===== src/rtl/snake_game_ctrl_if.sv =====
// Signal bundle between the collision classifier / game logic and snake_game_ctrl.
// The slave modport is the controller's view; master is the environment's view.
interface snake_game_ctrl_if #(
    parameter int LEN_W = 5
);
    logic [1:0]       collision_state_i;
    logic             frame_end_i;
    logic             start_i;
    logic             move_tick_o;
    logic             grow_o;
    logic             apple_respawn_o;
    logic             running_o;
    logic             game_over_o;
    logic [LEN_W-1:0] snake_len_o;
    logic [7:0]       score_o;

    modport slave (
        input  collision_state_i, frame_end_i, start_i,
        output move_tick_o, grow_o, apple_respawn_o, running_o, game_over_o,
               snake_len_o, score_o
    );

    modport master (
        output collision_state_i, frame_end_i, start_i,
        input  move_tick_o, grow_o, apple_respawn_o, running_o, game_over_o,
               snake_len_o, score_o
    );
endinterface


===== src/rtl/snake_game_ctrl.sv =====
// Frame-level snake game controller: folds per-pixel collision codes into per-frame
// hit/apple decisions and drives the game FSM, move tick, length and BCD score.
module snake_game_ctrl #(
    parameter int START_LEN       = 3,
    parameter int MAX_LEN         = 16,
    parameter int LEN_W           = 5,
    parameter int FRAMES_PER_MOVE = 8,
    parameter int FCNT_W          = 4
) (
    input  logic                   clk,
    input  logic                   rst_n,
    snake_game_ctrl_if.slave       bus
);

    typedef enum logic [1:0] {
        ST_IDLE = 2'd0,
        ST_RUN  = 2'd1,
        ST_OVER = 2'd2
    } state_e;

    // BCD increment that saturates at 99
    function automatic logic [7:0] bcd_inc(input logic [7:0] v);
        logic [7:0] r;
        if (v == 8'h99) begin
            r = v;
        end else if (v[3:0] == 4'd9) begin
            r = {v[7:4] + 4'd1, 4'd0};
        end else begin
            r = {v[7:4], v[3:0] + 4'd1};
        end
        return r;
    endfunction

    state_e            state_q, state_d;
    logic [LEN_W-1:0]  len_q, len_d;
    logic [7:0]        score_q, score_d;
    logic [FCNT_W-1:0] fcnt_q, fcnt_d;
    logic              hit_q, hit_d;
    logic              apple_q, apple_d;
    logic              move_q, move_d;
    logic              grow_q, grow_d;
    logic              resp_q, resp_d;
    logic              running_q, running_d;
    logic              over_q, over_d;
    logic              hit_now_s, apple_now_s, hit_eff_s, apple_eff_s;

    // Next-state, counters and pulse generation
    always_comb begin
        state_d     = state_q;
        len_d       = len_q;
        score_d     = score_q;
        fcnt_d      = fcnt_q;
        hit_d       = hit_q;
        apple_d     = apple_q;
        move_d      = 1'b0;
        grow_d      = 1'b0;
        resp_d      = 1'b0;
        hit_now_s   = (bus.collision_state_i == 2'b01);
        apple_now_s = (bus.collision_state_i == 2'b10);
        hit_eff_s   = hit_q | hit_now_s;
        apple_eff_s = apple_q | apple_now_s;

        case (state_q)
            ST_IDLE, ST_OVER: begin
                if (bus.start_i) begin
                    state_d = ST_RUN;
                    resp_d  = 1'b1;
                    len_d   = LEN_W'(START_LEN);
                    score_d = 8'h00;
                    fcnt_d  = '0;
                    hit_d   = 1'b0;
                    apple_d = 1'b0;
                end else begin
                    state_d = state_q;
                end
            end
            ST_RUN: begin
                if (bus.frame_end_i) begin
                    // The frame_end cycle's own code belongs to the frame that is ending
                    hit_d   = 1'b0;
                    apple_d = 1'b0;
                    if (hit_eff_s) begin
                        state_d = ST_OVER;
                    end else begin
                        if (apple_eff_s) begin
                            grow_d  = 1'b1;
                            resp_d  = 1'b1;
                            score_d = bcd_inc(score_q);
                            if (len_q < LEN_W'(MAX_LEN)) begin
                                len_d = len_q + LEN_W'(1);
                            end else begin
                                len_d = len_q;
                            end
                        end else begin
                            grow_d = 1'b0;
                        end
                        if (fcnt_q == FCNT_W'(FRAMES_PER_MOVE - 1)) begin
                            move_d = 1'b1;
                            fcnt_d = '0;
                        end else begin
                            fcnt_d = fcnt_q + FCNT_W'(1);
                        end
                    end
                end else begin
                    hit_d   = hit_eff_s;
                    apple_d = apple_eff_s;
                end
            end
            default: begin
                state_d = ST_IDLE;
                hit_d   = 1'b0;
                apple_d = 1'b0;
            end
        endcase

        running_d = (state_d == ST_RUN);
        over_d    = (state_d == ST_OVER);
    end

    // State and output registers
    always_ff @(posedge clk or negedge rst_n) begin
        if (!rst_n) begin
            state_q   <= ST_IDLE;
            len_q     <= LEN_W'(START_LEN);
            score_q   <= 8'h00;
            fcnt_q    <= '0;
            hit_q     <= 1'b0;
            apple_q   <= 1'b0;
            move_q    <= 1'b0;
            grow_q    <= 1'b0;
            resp_q    <= 1'b0;
            running_q <= 1'b0;
            over_q    <= 1'b0;
        end else begin
            state_q   <= state_d;
            len_q     <= len_d;
            score_q   <= score_d;
            fcnt_q    <= fcnt_d;
            hit_q     <= hit_d;
            apple_q   <= apple_d;
            move_q    <= move_d;
            grow_q    <= grow_d;
            resp_q    <= resp_d;
            running_q <= running_d;
            over_q    <= over_d;
        end
    end

    assign bus.move_tick_o     = move_q;
    assign bus.grow_o          = grow_q;
    assign bus.apple_respawn_o = resp_q;
    assign bus.running_o       = running_q;
    assign bus.game_over_o     = over_q;
    assign bus.snake_len_o     = len_q;
    assign bus.score_o         = score_q;

endmodule


===== src/flat_wrapper.sv =====
// flat-port wrapper written by rule: the top's interface ports become plain ports
module snake_game_ctrl_flat 
#(
    parameter int START_LEN       = 3,
    parameter int MAX_LEN         = 16,
    parameter int LEN_W           = 5,
    parameter int FRAMES_PER_MOVE = 8,
    parameter int FCNT_W          = 4
)
  (clk, rst_n, bus_collision_state_i, bus_frame_end_i, bus_start_i, bus_move_tick_o, bus_grow_o, bus_apple_respawn_o, bus_running_o, bus_game_over_o, bus_snake_len_o, bus_score_o);
  snake_game_ctrl_if #(.LEN_W(LEN_W)) bus_i ();
  input  logic clk;
  input  logic rst_n;
  input wire logic [$bits(bus_i.collision_state_i)-1:0] bus_collision_state_i;
  input wire logic [$bits(bus_i.frame_end_i)-1:0] bus_frame_end_i;
  input wire logic [$bits(bus_i.start_i)-1:0] bus_start_i;
  output wire logic [$bits(bus_i.move_tick_o)-1:0] bus_move_tick_o;
  output wire logic [$bits(bus_i.grow_o)-1:0] bus_grow_o;
  output wire logic [$bits(bus_i.apple_respawn_o)-1:0] bus_apple_respawn_o;
  output wire logic [$bits(bus_i.running_o)-1:0] bus_running_o;
  output wire logic [$bits(bus_i.game_over_o)-1:0] bus_game_over_o;
  output wire logic [$bits(bus_i.snake_len_o)-1:0] bus_snake_len_o;
  output wire logic [$bits(bus_i.score_o)-1:0] bus_score_o;
  assign bus_i.collision_state_i = bus_collision_state_i;
  assign bus_i.frame_end_i = bus_frame_end_i;
  assign bus_i.start_i = bus_start_i;
  assign bus_move_tick_o = bus_i.move_tick_o;
  assign bus_grow_o = bus_i.grow_o;
  assign bus_apple_respawn_o = bus_i.apple_respawn_o;
  assign bus_running_o = bus_i.running_o;
  assign bus_game_over_o = bus_i.game_over_o;
  assign bus_snake_len_o = bus_i.snake_len_o;
  assign bus_score_o = bus_i.score_o;
  snake_game_ctrl #(.START_LEN(START_LEN), .MAX_LEN(MAX_LEN), .LEN_W(LEN_W), .FRAMES_PER_MOVE(FRAMES_PER_MOVE), .FCNT_W(FCNT_W)) u_core (.clk(clk), .rst_n(rst_n), .bus(bus_i));
endmodule

===== config.mk =====
export PLATFORM = asap7
export DESIGN_NAME = snake_game_ctrl_flat
export DESIGN_NICKNAME = d
export VERILOG_FILES = /design/src/rtl/snake_game_ctrl_if.sv /design/src/rtl/snake_game_ctrl.sv /design/src/flat_wrapper.sv
export SDC_FILE = /design/constraint.sdc
export NUM_CORES = 1
export LEC_CHECK = 0
export ABC_AREA = 1
export BUFFER_PORTS_ARGS = -buffer_cell BUFx2_ASAP7_75t_R
export CAP_MARGIN = 10
export CORE_ASPECT_RATIO = 1.25
export CORE_MARGIN = 1
export CORE_UTILIZATION = 35
export CORNER = WC
export DETAILED_ROUTE_END_ITERATION = 8
export HOLD_SLACK_MARGIN = 15.0
export SLEW_MARGIN = 30
export SYNTH_ARGS = -nofsm -noshare
export SYNTH_HDL_FRONTEND = slang
export SYNTH_SLANG_ARGS = --single-unit

===== constraint.sdc =====
# times in ps, capacitances in fF
create_clock -name clk -period 970 [get_ports clk]
set_input_delay 97 -clock clk [delete_from_list [all_inputs] [get_ports clk]]
set_output_delay 97 -clock clk [all_outputs]
set_load 5 [all_outputs]

==> results of run 1 <==
[through the flow]
| step | setup WS, ps | util [%] | hold slack, ps |
|---|---|---|---|
| 2_1_floorplan | 560 | - | 54.2 |
| 3_3_place_gp | 521 | 42.3 | 85.7 |
| 3_5_place_dp | 518 | 42.3 | 87.0 |
| 4_1_cts | 508 | 42.7 | 37.4 |
| 5_1_grt | 486 | 42.7 | 38.8 |
| 6_report | 513 | 42.7 | 37.1 |
[sequential cells by signal, indices dropped and copies added, names as in the netlist]
signal and flops:
u_core.bus.score_o 8, u_core.bus.snake_len_o 5, u_core.fcnt_q 4, u_core.apple_q 1, u_core.bus.apple_respawn_o 1, u_core.bus.game_over_o 1
u_core.bus.grow_o 1, u_core.bus.move_tick_o 1, u_core.bus.running_o 1, u_core.hit_q 1
[cells by family (layout without fill, tap and decap cells)]
| group | Yosys count | in the layout | share of synthesized area [%] |
|---|---|---|---|
| AOI/OAI and AO/OA | 59 | 59 | 28.0 |
| xor gates and xnor gates | 2 | 2 | 1.39 |
| buffers and inverters | 35 | 56 | 8.93 |
| DFF | 24 | 24 | 39.5 |
| other | 1 | 24 | 0.190 |
| and+or+nand+nor | 50 | 50 | 22.0 |
[critical path, cell delays in order, from the launching register on]
cell         delay [ps]
DFFASRHQNx1         144
INVx4                32
NAND2x2              46
OAI21x1              47
NOR2x2               50
NAND2x2              62
NAND2x1              29
OAI21x1              16
[per-layer routing]
| metal | GRT usage, % | wire (um) |
|---|---|---|
| M6 | 0 | 0 |
| M7 | 0 | 0 |
| M4 | 1.34 | 21 |
| M3 | 9.39 | 186 |
| M5 | 1.65 | 11 |
| M2 | 11.2 | 155 |
[how the worst min path moves through the flow]
| stage | cells past startpoint | slack [ps] | from | end |
|---|---|---|---|---|
| final | 1 | 37 | rst_n | u_core.bus.move_tick_o$_DFF_PN0_ |
| after global routing | 1 | 39 | rst_n | u_core.bus.move_tick_o$_DFF_PN0_ |
| after CTS | 1 | 37 | rst_n | u_core.bus.move_tick_o$_DFF_PN0_ |
| after detailed placement | 1 | 87 | u_core.fcnt_q[3]$_DFFE_PN0P_ | u_core.fcnt_q[3]$_DFFE_PN0P_ |
| after global placement | 1 | 86 | u_core.fcnt_q[3]$_DFFE_PN0P_ | u_core.fcnt_q[3]$_DFFE_PN0P_ |
| after floorplan | 0 | 54 | rst_n | u_core.bus.snake_len_o[0]$_DFFE_PN1P_ |
[placed cells by master (no fill, tap or decap), types with 2 or more instances in the layout]
master / instances
NOR3x1: 2
NOR2x2: 2
BUFx2: 26
NOR2x1: 11
AO32x1: 3
AO21x1: 15
XOR2x2: 2
INVx4: 2
DFFASRHQNx1: 24
OAI21x1: 28
NAND2x1: 20
INVx2: 9
AOI21x1: 8
AND3x1: 4
INVx1: 18
TIEHIx1: 24
NAND2x2: 2
OA21x2: 3
OR3x1: 3
NAND3x1: 4
[power groups by stage]
stage               Clock, mW  Combinational, mW  Sequential, mW
floorplan                   0             0.0668          0.0338
global placement            0             0.0739          0.0356
detailed placement          0             0.0740          0.0356
finish                0.00994             0.0732          0.0350
global route           0.0110             0.0780          0.0356
CTS                    0.0104             0.0741          0.0351
[layout make-up]
class,count,area share (%)
clock buffers,3,0.800
well taps,66,7.04
clock inverters,1,0.267
tie cells,24,3.84
flip-flops and latches,24,33.3
repair buffers,23,6.13
multi-input cells,111,43.2
inverters,29,5.44
==> impl_metrics.tcl, run 1 <==
set metrics [dict create \
    ioPinCount 24 \
    cts_resized 0 \
    reg2reg_to "u_core.bus.snake_len_o[2]$_DFFE_PN0P_" \
    worst_slew_pin_slew_ps 184 \
    gr-total-overflow 0 \
    cp-end-kind "register" \
    diodes 0 \
    layoutNonFillerInstCount 281 \
    stdcell_area_sq_um 27.4 \
    start_kind "register" \
    finalMaxSlewViolations 0 \
    worstPathMaxFanout 14 \
    maxCapViolations 0 \
    ant_nets 0 \
    rsz0062_at_grt "no" \
    p_leak_nw 256 \
    hpwl_um 305 \
    power_density_nw_per_um2 4320 \
    worst-r2r-cell-count 7 \
    max_freq_mhz 2190 \
    critPathKind "reg -> reg" \
    core_sq_um 64.0 \
    ys_warn_count 1 \
    grt_pass1_vias 1533 \
    viasPerCell 5.48 \
    rows 33 \
    ctsHoldBuffers 0 \
    finalCritPeriodShare_pct 47.2 \
    synth_top_area_share_pct 39.5 \
    async_flop_share_pct 100 \
    final_nets 222 \
    dieArea_sq_um 102 \
    swShare_pct 54.5 \
    worstReg2RegStart "u_core.bus.running_o$_DFF_PN0_" \
    dp.cells 277 \
    hold_path_class "in -> async" \
    ys_types 27 \
    postSynthCellCount 171 \
    vias 1539 \
    numCtsBuffers 3 \
    layout_min_cycle_time_ps 457 \
    fillCellCount 345 \
    clock_latency_ps 74 \
    die_x_um 9.25 \
    htreeDepth 1 \
    wl_per_cell_um 1.33 \
    crit_arrival_ps 502 \
    grt_usage_pct 4.82 \
    hold_violations 0 \
    required_ps 1015 \
    cts_tree "done" \
    grt_pass1_wl_um 657 \
    ys_ff_latch 24 \
    crit_path_end "u_core.bus.snake_len_o[2]$_DFFE_PN0P_" \
    reg2reg_slack_ps 513 \
    critPathLaunch "u_core.bus.running_o$_DFF_PN0_" \
    clockPowerShare_pct 8.4 \
    postCtsSetupRepairBufs 0 \
    pwr-share-comb_pct 62.0 \
    multi_input_area_sq_um 11.8 \
    seq_area_sq_um 9.10 \
    dr.pass1.iters 2 \
    drcViolationCount 0 \
    placed_cell_area_sq_um 27.1 \
    syn_avg_cell_area_sq_um 0.135 \
    clk_path_buf_depth 2 \
    clk_pin_slew_ps 65 \
    cts.sinks 24 \
    max-slew-margin-rel_pct 42.6 \
    yosys-top-cells-area "DFFASRHQNx1 40%, OAI21x1 14%, NAND2x1 7.6%" \
    synthTopCellsByCount "28 x OAI21x1, 24 x DFFASRHQNx1, 20 x NAND2x1, 18 x INVx1, 15 x AO21x1" \
    syn_area_sq_um 23.0 \
    grt_max_degree 25 \
    synth_seq_area_share_pct 39.5 \
    p_int_uw 53.5 \
    die_h_um 11.1 \
    status "complete, no violations" \
    syn2layout_area_growth_pct 18.8 \
    start_util_pct 36.0 \
    drive_gt1_share_pct 22.3 \
    drt_iter0_markers 30 \
    p_switching_uw 64.3 \
    cts-root-buf "BUFx2" \
    routed_wl_um 375 \
    synth.most_common_cell "OAI21x1" \
    gp_congestion 0.493 \
    finalPower_uw 118 \
    ys.flop_type "DFFASRHQNx1" \
    clock_skew_ps 7.69 \
    final.setup.tns_ps 0 \
    ir_worst_vdd_v 0.000710 \
    portBuffers 23 \
    p_seq_share_pct 29.6 \
    setup_viol 0 \
    yosys.area.top_type "DFFASRHQNx1" \
]
Power figures use the tool's default switching activity.
==> run 2: changes to the inputs <==
Clock period 970 ps to 385 ps, I/O delays scaled along.
==> run 2 against run 1 <==
Effect of this change:
- combinational power grew to 3.3 times the previous value
- design area is 12% higher
- register-to-register slack worse by 500 ps
- count of clock-buffer cells in the layout stayed put
- wire length is 8.0% higher
- critical path type unchanged
==> impl_metrics.tcl, run 2 (same netlist as run 1, synthesis figures left out) <==
set metrics [dict create \
    drcViolationCount 0 \
    critPathKind "reg -> reg" \
    hpwl_um 321 \
    layout_setup_ws_ps 15.5 \
    gr-total-overflow 0 \
    grt_usage_pct 5.15 \
    final_common_cell "BUFx2" \
    die_x_um 9.25 \
    required_ps 436 \
    die_h_um 11.1 \
    worstPathMaxFanout 5 \
    min_path_cells 4 \
    hold_violations 0 \
    cp-end-kind "register" \
    finalCritPeriodShare_pct 96.0 \
    rsz0062_at_grt "no" \
    dieArea_sq_um 102 \
    viasPerCell 5.22 \
    clock_skew_ps 7.28 \
    cts_tree "done" \
    setup_viol 0 \
    ir_worst_vdd_v 0.00233 \
    clk_path_buf_depth 2 \
    rows 33 \
    p_leak_nw 315 \
    gp_congestion 0.511 \
    finalMaxSlewViolations 0 \
    dp_slack_ps 5.41 \
    power_density_nw_per_um2 11300 \
    vias 1669 \
    worst_slew_pin_slew_ps 146 \
    drive_gt1_share_pct 34.3 \
    multi_input_area_sq_um 11.8 \
    htreeDepth 1 \
    max-slew-margin-rel_pct 54.3 \
    fin_util_pct 48.0 \
    clock_latency_ps 74 \
    path_cells "INVx4 > NAND2x2 > OAI21x1 > NOR2x2 > BUFx3 > NAND2x1 > OA21x2" \
    ant_nets 0 \
    grt_pass1_wl_um 693 \
    ioPinCount 24 \
    worstReg2RegStart "u_core.bus.running_o$_DFF_PN0_" \
    crit_arrival_ps 420 \
    worst-r2r-cell-count 7 \
    grt_max_degree 23 \
    core_sq_um 64.0 \
    max_freq_mhz 2710 \
    reg2reg_slack_ps 15 \
    hold_start "bus_collision_state_i[0]" \
    final_nets 261 \
    fillCellCount 357 \
    numCtsBuffers 3 \
    placed_cell_area_sq_um 28.5 \
    status "complete, no violations" \
    diodes 0 \
    stdcell_area_sq_um 30.7 \
    max_stage_delay_ps 130 \
    cts.sinks 24 \
    grt_pass1_vias 1634 \
    hold_end "u_core.bus.move_tick_o$_DFF_PN0_" \
    final_cell_mix "54 x BUFx2, 28 x OAI21x1, 24 x DFFASRHQNx1, 24 x TIEHIx1, 20 x NAND2x1" \
    drt_iter0_markers 14 \
    layout_min_cycle_time_ps 370 \
    syn2layout_area_growth_pct 33.4 \
    routed_wl_um 405 \
    start_kind "register" \
    seq_area_sq_um 9.10 \
    wl_per_cell_um 1.27 \
    hold_path_class "in -> reg" \
    maxCapViolations 0 \
    start_util_pct 36.0 \
    clk_pin_slew_ps 67 \
    portBuffers 23 \
    critPathSlowestCell "DFFASRHQNx1" \
    cts-root-buf "BUFx2" \
    reg2reg_to "u_core.fcnt_q[0]$_DFFE_PN0P_" \
    largest_register_ffs 8 \
    dr.pass1.iters 3 \
]
## run 2: changes by cell type in the layout (fill, tap and decap cells not counted), sizes merged
cell / change
BUF: +39
## run 2: worst max-delay path: cells and delay by family (launching register included)
kind | cells | cell delay (ps)
AND/OR/NAND/NOR | 3 | 77
flip-flops | 1 | 130
AO/OA/AOI/OAI | 2 | 68
buffers and inverters | 2 | 70
## run 2: through the flow
step	hold WS (ps)	std cells	total power [mW]	setup TNS, ps
after floorplan	-4.34	194	0.253	-204
after global placement	76.3	293	0.298	0
after detailed placement	76.4	293	0.299	0
after CTS	24.1	312	0.337	0
after global routing	23.8	320	0.365	0
final	24.6	320	0.347	0
## run 2: area by class of cell
cell class	count	area share, %
clock buffers	3	0.712
clock inverters	1	0.237
inverters	29	4.84
multi-input cells	111	38.5
flip-flops and latches	24	29.6
well taps	66	6.27
tie cells	24	3.42
repair buffers	62	16.4
## run 2: worst max-delay path by stage
stage                                     start                           endpoint  slack, ps
6_report         u_core.bus.running_o$_DFF_PN0_       u_core.fcnt_q[0]$_DFFE_PN0P_         15
5_1_grt          u_core.bus.running_o$_DFF_PN0_       u_core.fcnt_q[0]$_DFFE_PN0P_          1
4_1_cts          u_core.bus.running_o$_DFF_PN0_       u_core.fcnt_q[0]$_DFFE_PN0P_        0.8
3_5_place_dp     u_core.bus.running_o$_DFF_PN0_       u_core.fcnt_q[0]$_DFFE_PN0P_          5
3_3_place_gp     u_core.bus.running_o$_DFF_PN0_       u_core.fcnt_q[0]$_DFFE_PN0P_          8
2_1_floorplan  u_core.bus.game_over_o$_DFF_PN0_  u_core.bus.score_o[6]$_DFFE_PN0P_        -25
## run 2: routing by layer
layer / GRT usage (%) / up-vias / wire, um
M1: - / 700 / -
M2: 11.2 / 894 / 157
M3: 10.9 / 61 / 211
M4: 1.19 / 14 / 25
M5: 1.69 / 0 / 11
M6: 0 / 0 / 0
M7: 0 / - / 0
## run 2: repair_timing
action	CTS	global route
gates resized for setup	1	1
setup endpoints to repair	5	11
hold endpoints to repair	27	0
pin swaps	2	4
setup buffers	4	8
hold buffers	11	0
## run 2: power by group
part	switching, mW	internal [mW]
Clock	0.0183	0.00729
Combinational	0.139	0.0980
Sequential	0.0158	0.0683
==> run 3: changes to the inputs <==
Settings changed: ABC_AREA 1 to 0, CORE_ASPECT_RATIO 1.25 to 2, TNS_END_PERCENT set to 30.
==> run 3 against run 2 <==
Effect of this change:
- the run now ends with setup timing unresolved
- synthesized area decreased by 11%
- largest cell class unchanged
- critical endpoint is now u_core.bus.score_o[1]$_DFFE_PN0P_
- die area decreased by 6.8%
- non-clock buffer count decreased by 11
- utilization increased by 1.0 points
==> impl_metrics.tcl, run 3 <==
set metrics [dict create \
    status "finished, violations left" \
    failed_checks "setup timing" \
    yosys.area.top_type "DFFASRHQNx1" \
    gp_congestion 0.537 \
    crit_arrival_ps 431 \
    drt_iter0_markers 17 \
    worstReg2RegStart "u_core.bus.game_over_o$_DFF_PN0_" \
    max_stage_delay_ps 130 \
    finalMaxSlewViolations 0 \
    async_flop_share_pct 100 \
    layout_setup_ws_ps -2.97 \
    ioPinCount 24 \
    reg2reg_to "u_core.bus.score_o[1]$_DFFE_PN0P_" \
    clk_path_buf_depth 2 \
    ant_nets 0 \
    ys.flop_type "DFFASRHQNx1" \
    yosys-top-cells-area "DFFASRHQNx1 44%, OAI22x1 5.7%, AO21x1 5.1%" \
    dieArea_sq_um 95.4 \
    final_cell_mix "52 x BUFx2, 24 x DFFASRHQNx1, 24 x TIEHIx1" \
    wl_per_cell_um 1.53 \
    start_kind "register" \
    layout_min_cycle_time_ps 388 \
    power_density_nw_per_um2 10700 \
    hold_path_class "in -> reg" \
    cts.sinks 24 \
    worst_slew_pin_slew_ps 155 \
    ys_types 34 \
    rsz0062_at_grt "yes" \
    largest_register_ffs 8 \
    grt_pass1_vias 1655 \
    p_leak_nw 266 \
    dr.pass1.iters 2 \
    max-slew-margin-rel_pct 51.7 \
    dp_slack_ps -4.08 \
    synth_seq_area_share_pct 44.2 \
    cts_tree "done" \
    diodes 0 \
    final_common_cell "BUFx2" \
    worst-r2r-cell-count 6 \
    synth_top_area_share_pct 44.2 \
    syn2layout_area_growth_pct 34.0 \
    numCtsBuffers 3 \
    start_util_pct 36.6 \
    viasPerCell 5.44 \
    cts-root-buf "BUFx2" \
    grt_usage_pct 6.18 \
    final.setup.tns_ps -4.96 \
    ir_worst_vdd_v 0.00444 \
    finalPower_uw 295 \
    gr-total-overflow 0 \
    clock_skew_ps 6.20 \
    htreeDepth 1 \
    clk_pin_slew_ps 61 \
    syn_avg_cell_area_sq_um 0.141 \
    hold_start "bus_start_i" \
    syn_area_sq_um 20.6 \
    drcViolationCount 0 \
    whs_ps 19.0 \
    critPathKind "reg -> reg" \
    hpwl_um 351 \
    die_h_um 12.9 \
    worstPathMaxFanout 16 \
    setup_viol 3 \
    max_freq_mhz 2580 \
    min_path_cells 4 \
    final_nets 227 \
    die_x_um 7.43 \
    cp-end-kind "register" \
    reg2reg_slack_ps -3 \
    rows 39 \
    core_sq_um 56.3 \
    drive_gt1_share_pct 36.5 \
    routed_wl_um 453 \
    finalCritPeriodShare_pct 101 \
    hold_violations 0 \
    portBuffers 23 \
    grt_max_degree 23 \
    ys_warn_count 1 \
    vias 1615 \
    required_ps 428 \
    ys_ff_latch 24 \
    grt_pass1_wl_um 761 \
    path_cells "NAND2x1 > AO21x1 > AOI221x1 > BUFx6f > OA211x2 > OAI22x1" \
    critPathSlowestCell "DFFASRHQNx1" \
    maxCapViolations 0 \
    synthTopCellsByCount "24 x DFFASRHQNx1, 24 x INVx1, 12 x AO21x1, 11 x NAND2x1, 8 x OAI22x1" \
    postSynthCellCount 146 \
    clock_latency_ps 74 \
    hold_end "u_core.bus.snake_len_o[2]$_DFFE_PN0P_" \
]
## run 3: cell count changes after synthesis, moves of 3 or more
cell     before  now
AND2x2        1    4
AND4x1        0    7
AO21x1       15   12
NAND3x1       4    0
INVx2         9    2
NAND2x1      20   11
INVx1        18   24
NOR2x1       11    2
OAI22x1       0    8
OA211x2       0    7
OAI21x1      28    3
AOI21x1       8    4
## run 3: per-layer routing
metal  wire length [um]  GRT usage, %  vias up
M1                    -             -      637
M2                  139          10.4      915
M3                  273          15.2       47
M4                   19          1.26       16
M5                   21          2.67        0
M6                    0             0        0
M7                    0             0        -
## run 3: logic make-up (layout without fill, tap and decap cells)
group	count (synthesis)	count (layout)	share of synthesized area (%)
buffers and inverters	33	82	9.13
other	1	24	0.212
DFF	24	24	44.2
AOI/OAI and AO/OA	44	45	24.8
and+or+nand+nor	44	44	21.7
## run 3: how the worst max path moves through the flow
| stage | from | slack, ps | cells after the start | endpoint |
|---|---|---|---|---|
| 3_3_place_gp | u_core.bus.running_o$_DFF_PN0_ | -0.3 | 5 | u_core.bus.score_o[1]$_DFFE_PN0P_ |
| 5_1_grt | u_core.bus.game_over_o$_DFF_PN0_ | -11 | 6 | u_core.bus.score_o[1]$_DFFE_PN0P_ |
| 2_1_floorplan | u_core.bus.running_o$_DFF_PN0_ | -35 | 6 | u_core.bus.score_o[1]$_DFFE_PN0P_ |
| 4_1_cts | u_core.bus.game_over_o$_DFF_PN0_ | -0.2 | 6 | u_core.bus.score_o[1]$_DFFE_PN0P_ |
| 3_5_place_dp | u_core.bus.running_o$_DFF_PN0_ | -4 | 5 | u_core.bus.score_o[1]$_DFFE_PN0P_ |
| 6_report | u_core.bus.game_over_o$_DFF_PN0_ | -3 | 6 | u_core.bus.score_o[1]$_DFFE_PN0P_ |
## run 3: report_power, final
group	switching, mW	internal [mW]	leakage (nW)
clock network	0.0170	0.00634	2.83
logic	0.110	0.0807	214
registers	0.0139	0.0671	49.4
## run 3: area by class of cell
cell class	count	area, sq um
Clock buffer	3	0.219
Fill cell	316	28.7
Timing Repair Buffer	51	3.86
Multi-Input combinational cell	89	9.72
Tap cell	78	2.27
Sequential cell	24	9.10
Tie cell	24	1.05
Inverter	28	1.37
## run 3: worst max-delay path: cells and delay by family, from the launching register on
kind	cells	cell delay [ps]
simple gates	1	30
compound gates	4	150
buf+inv	1	45
flops	1	130
## run 3: repair_timing
item                                    in CTS  in global routing
cloned                                       1                  0
gates resized for setup                      0                  0
hold buffers                                 8                  0
pin swaps                                    2                  5
endpoints found under the setup margin       8                 11
setup buffers                                4                  0
endpoints found under the hold margin       30                  0
## run 3: metrics by stage
stage	instances	instance area (sq um)	util, %
after floorplan	169	21.6	-
after global placement	281	26.3	46.7
after detailed placement	281	26.3	46.7
after CTS	297	27.6	49.0
after global routing	297	27.6	49.0
final	297	27.6	49.0
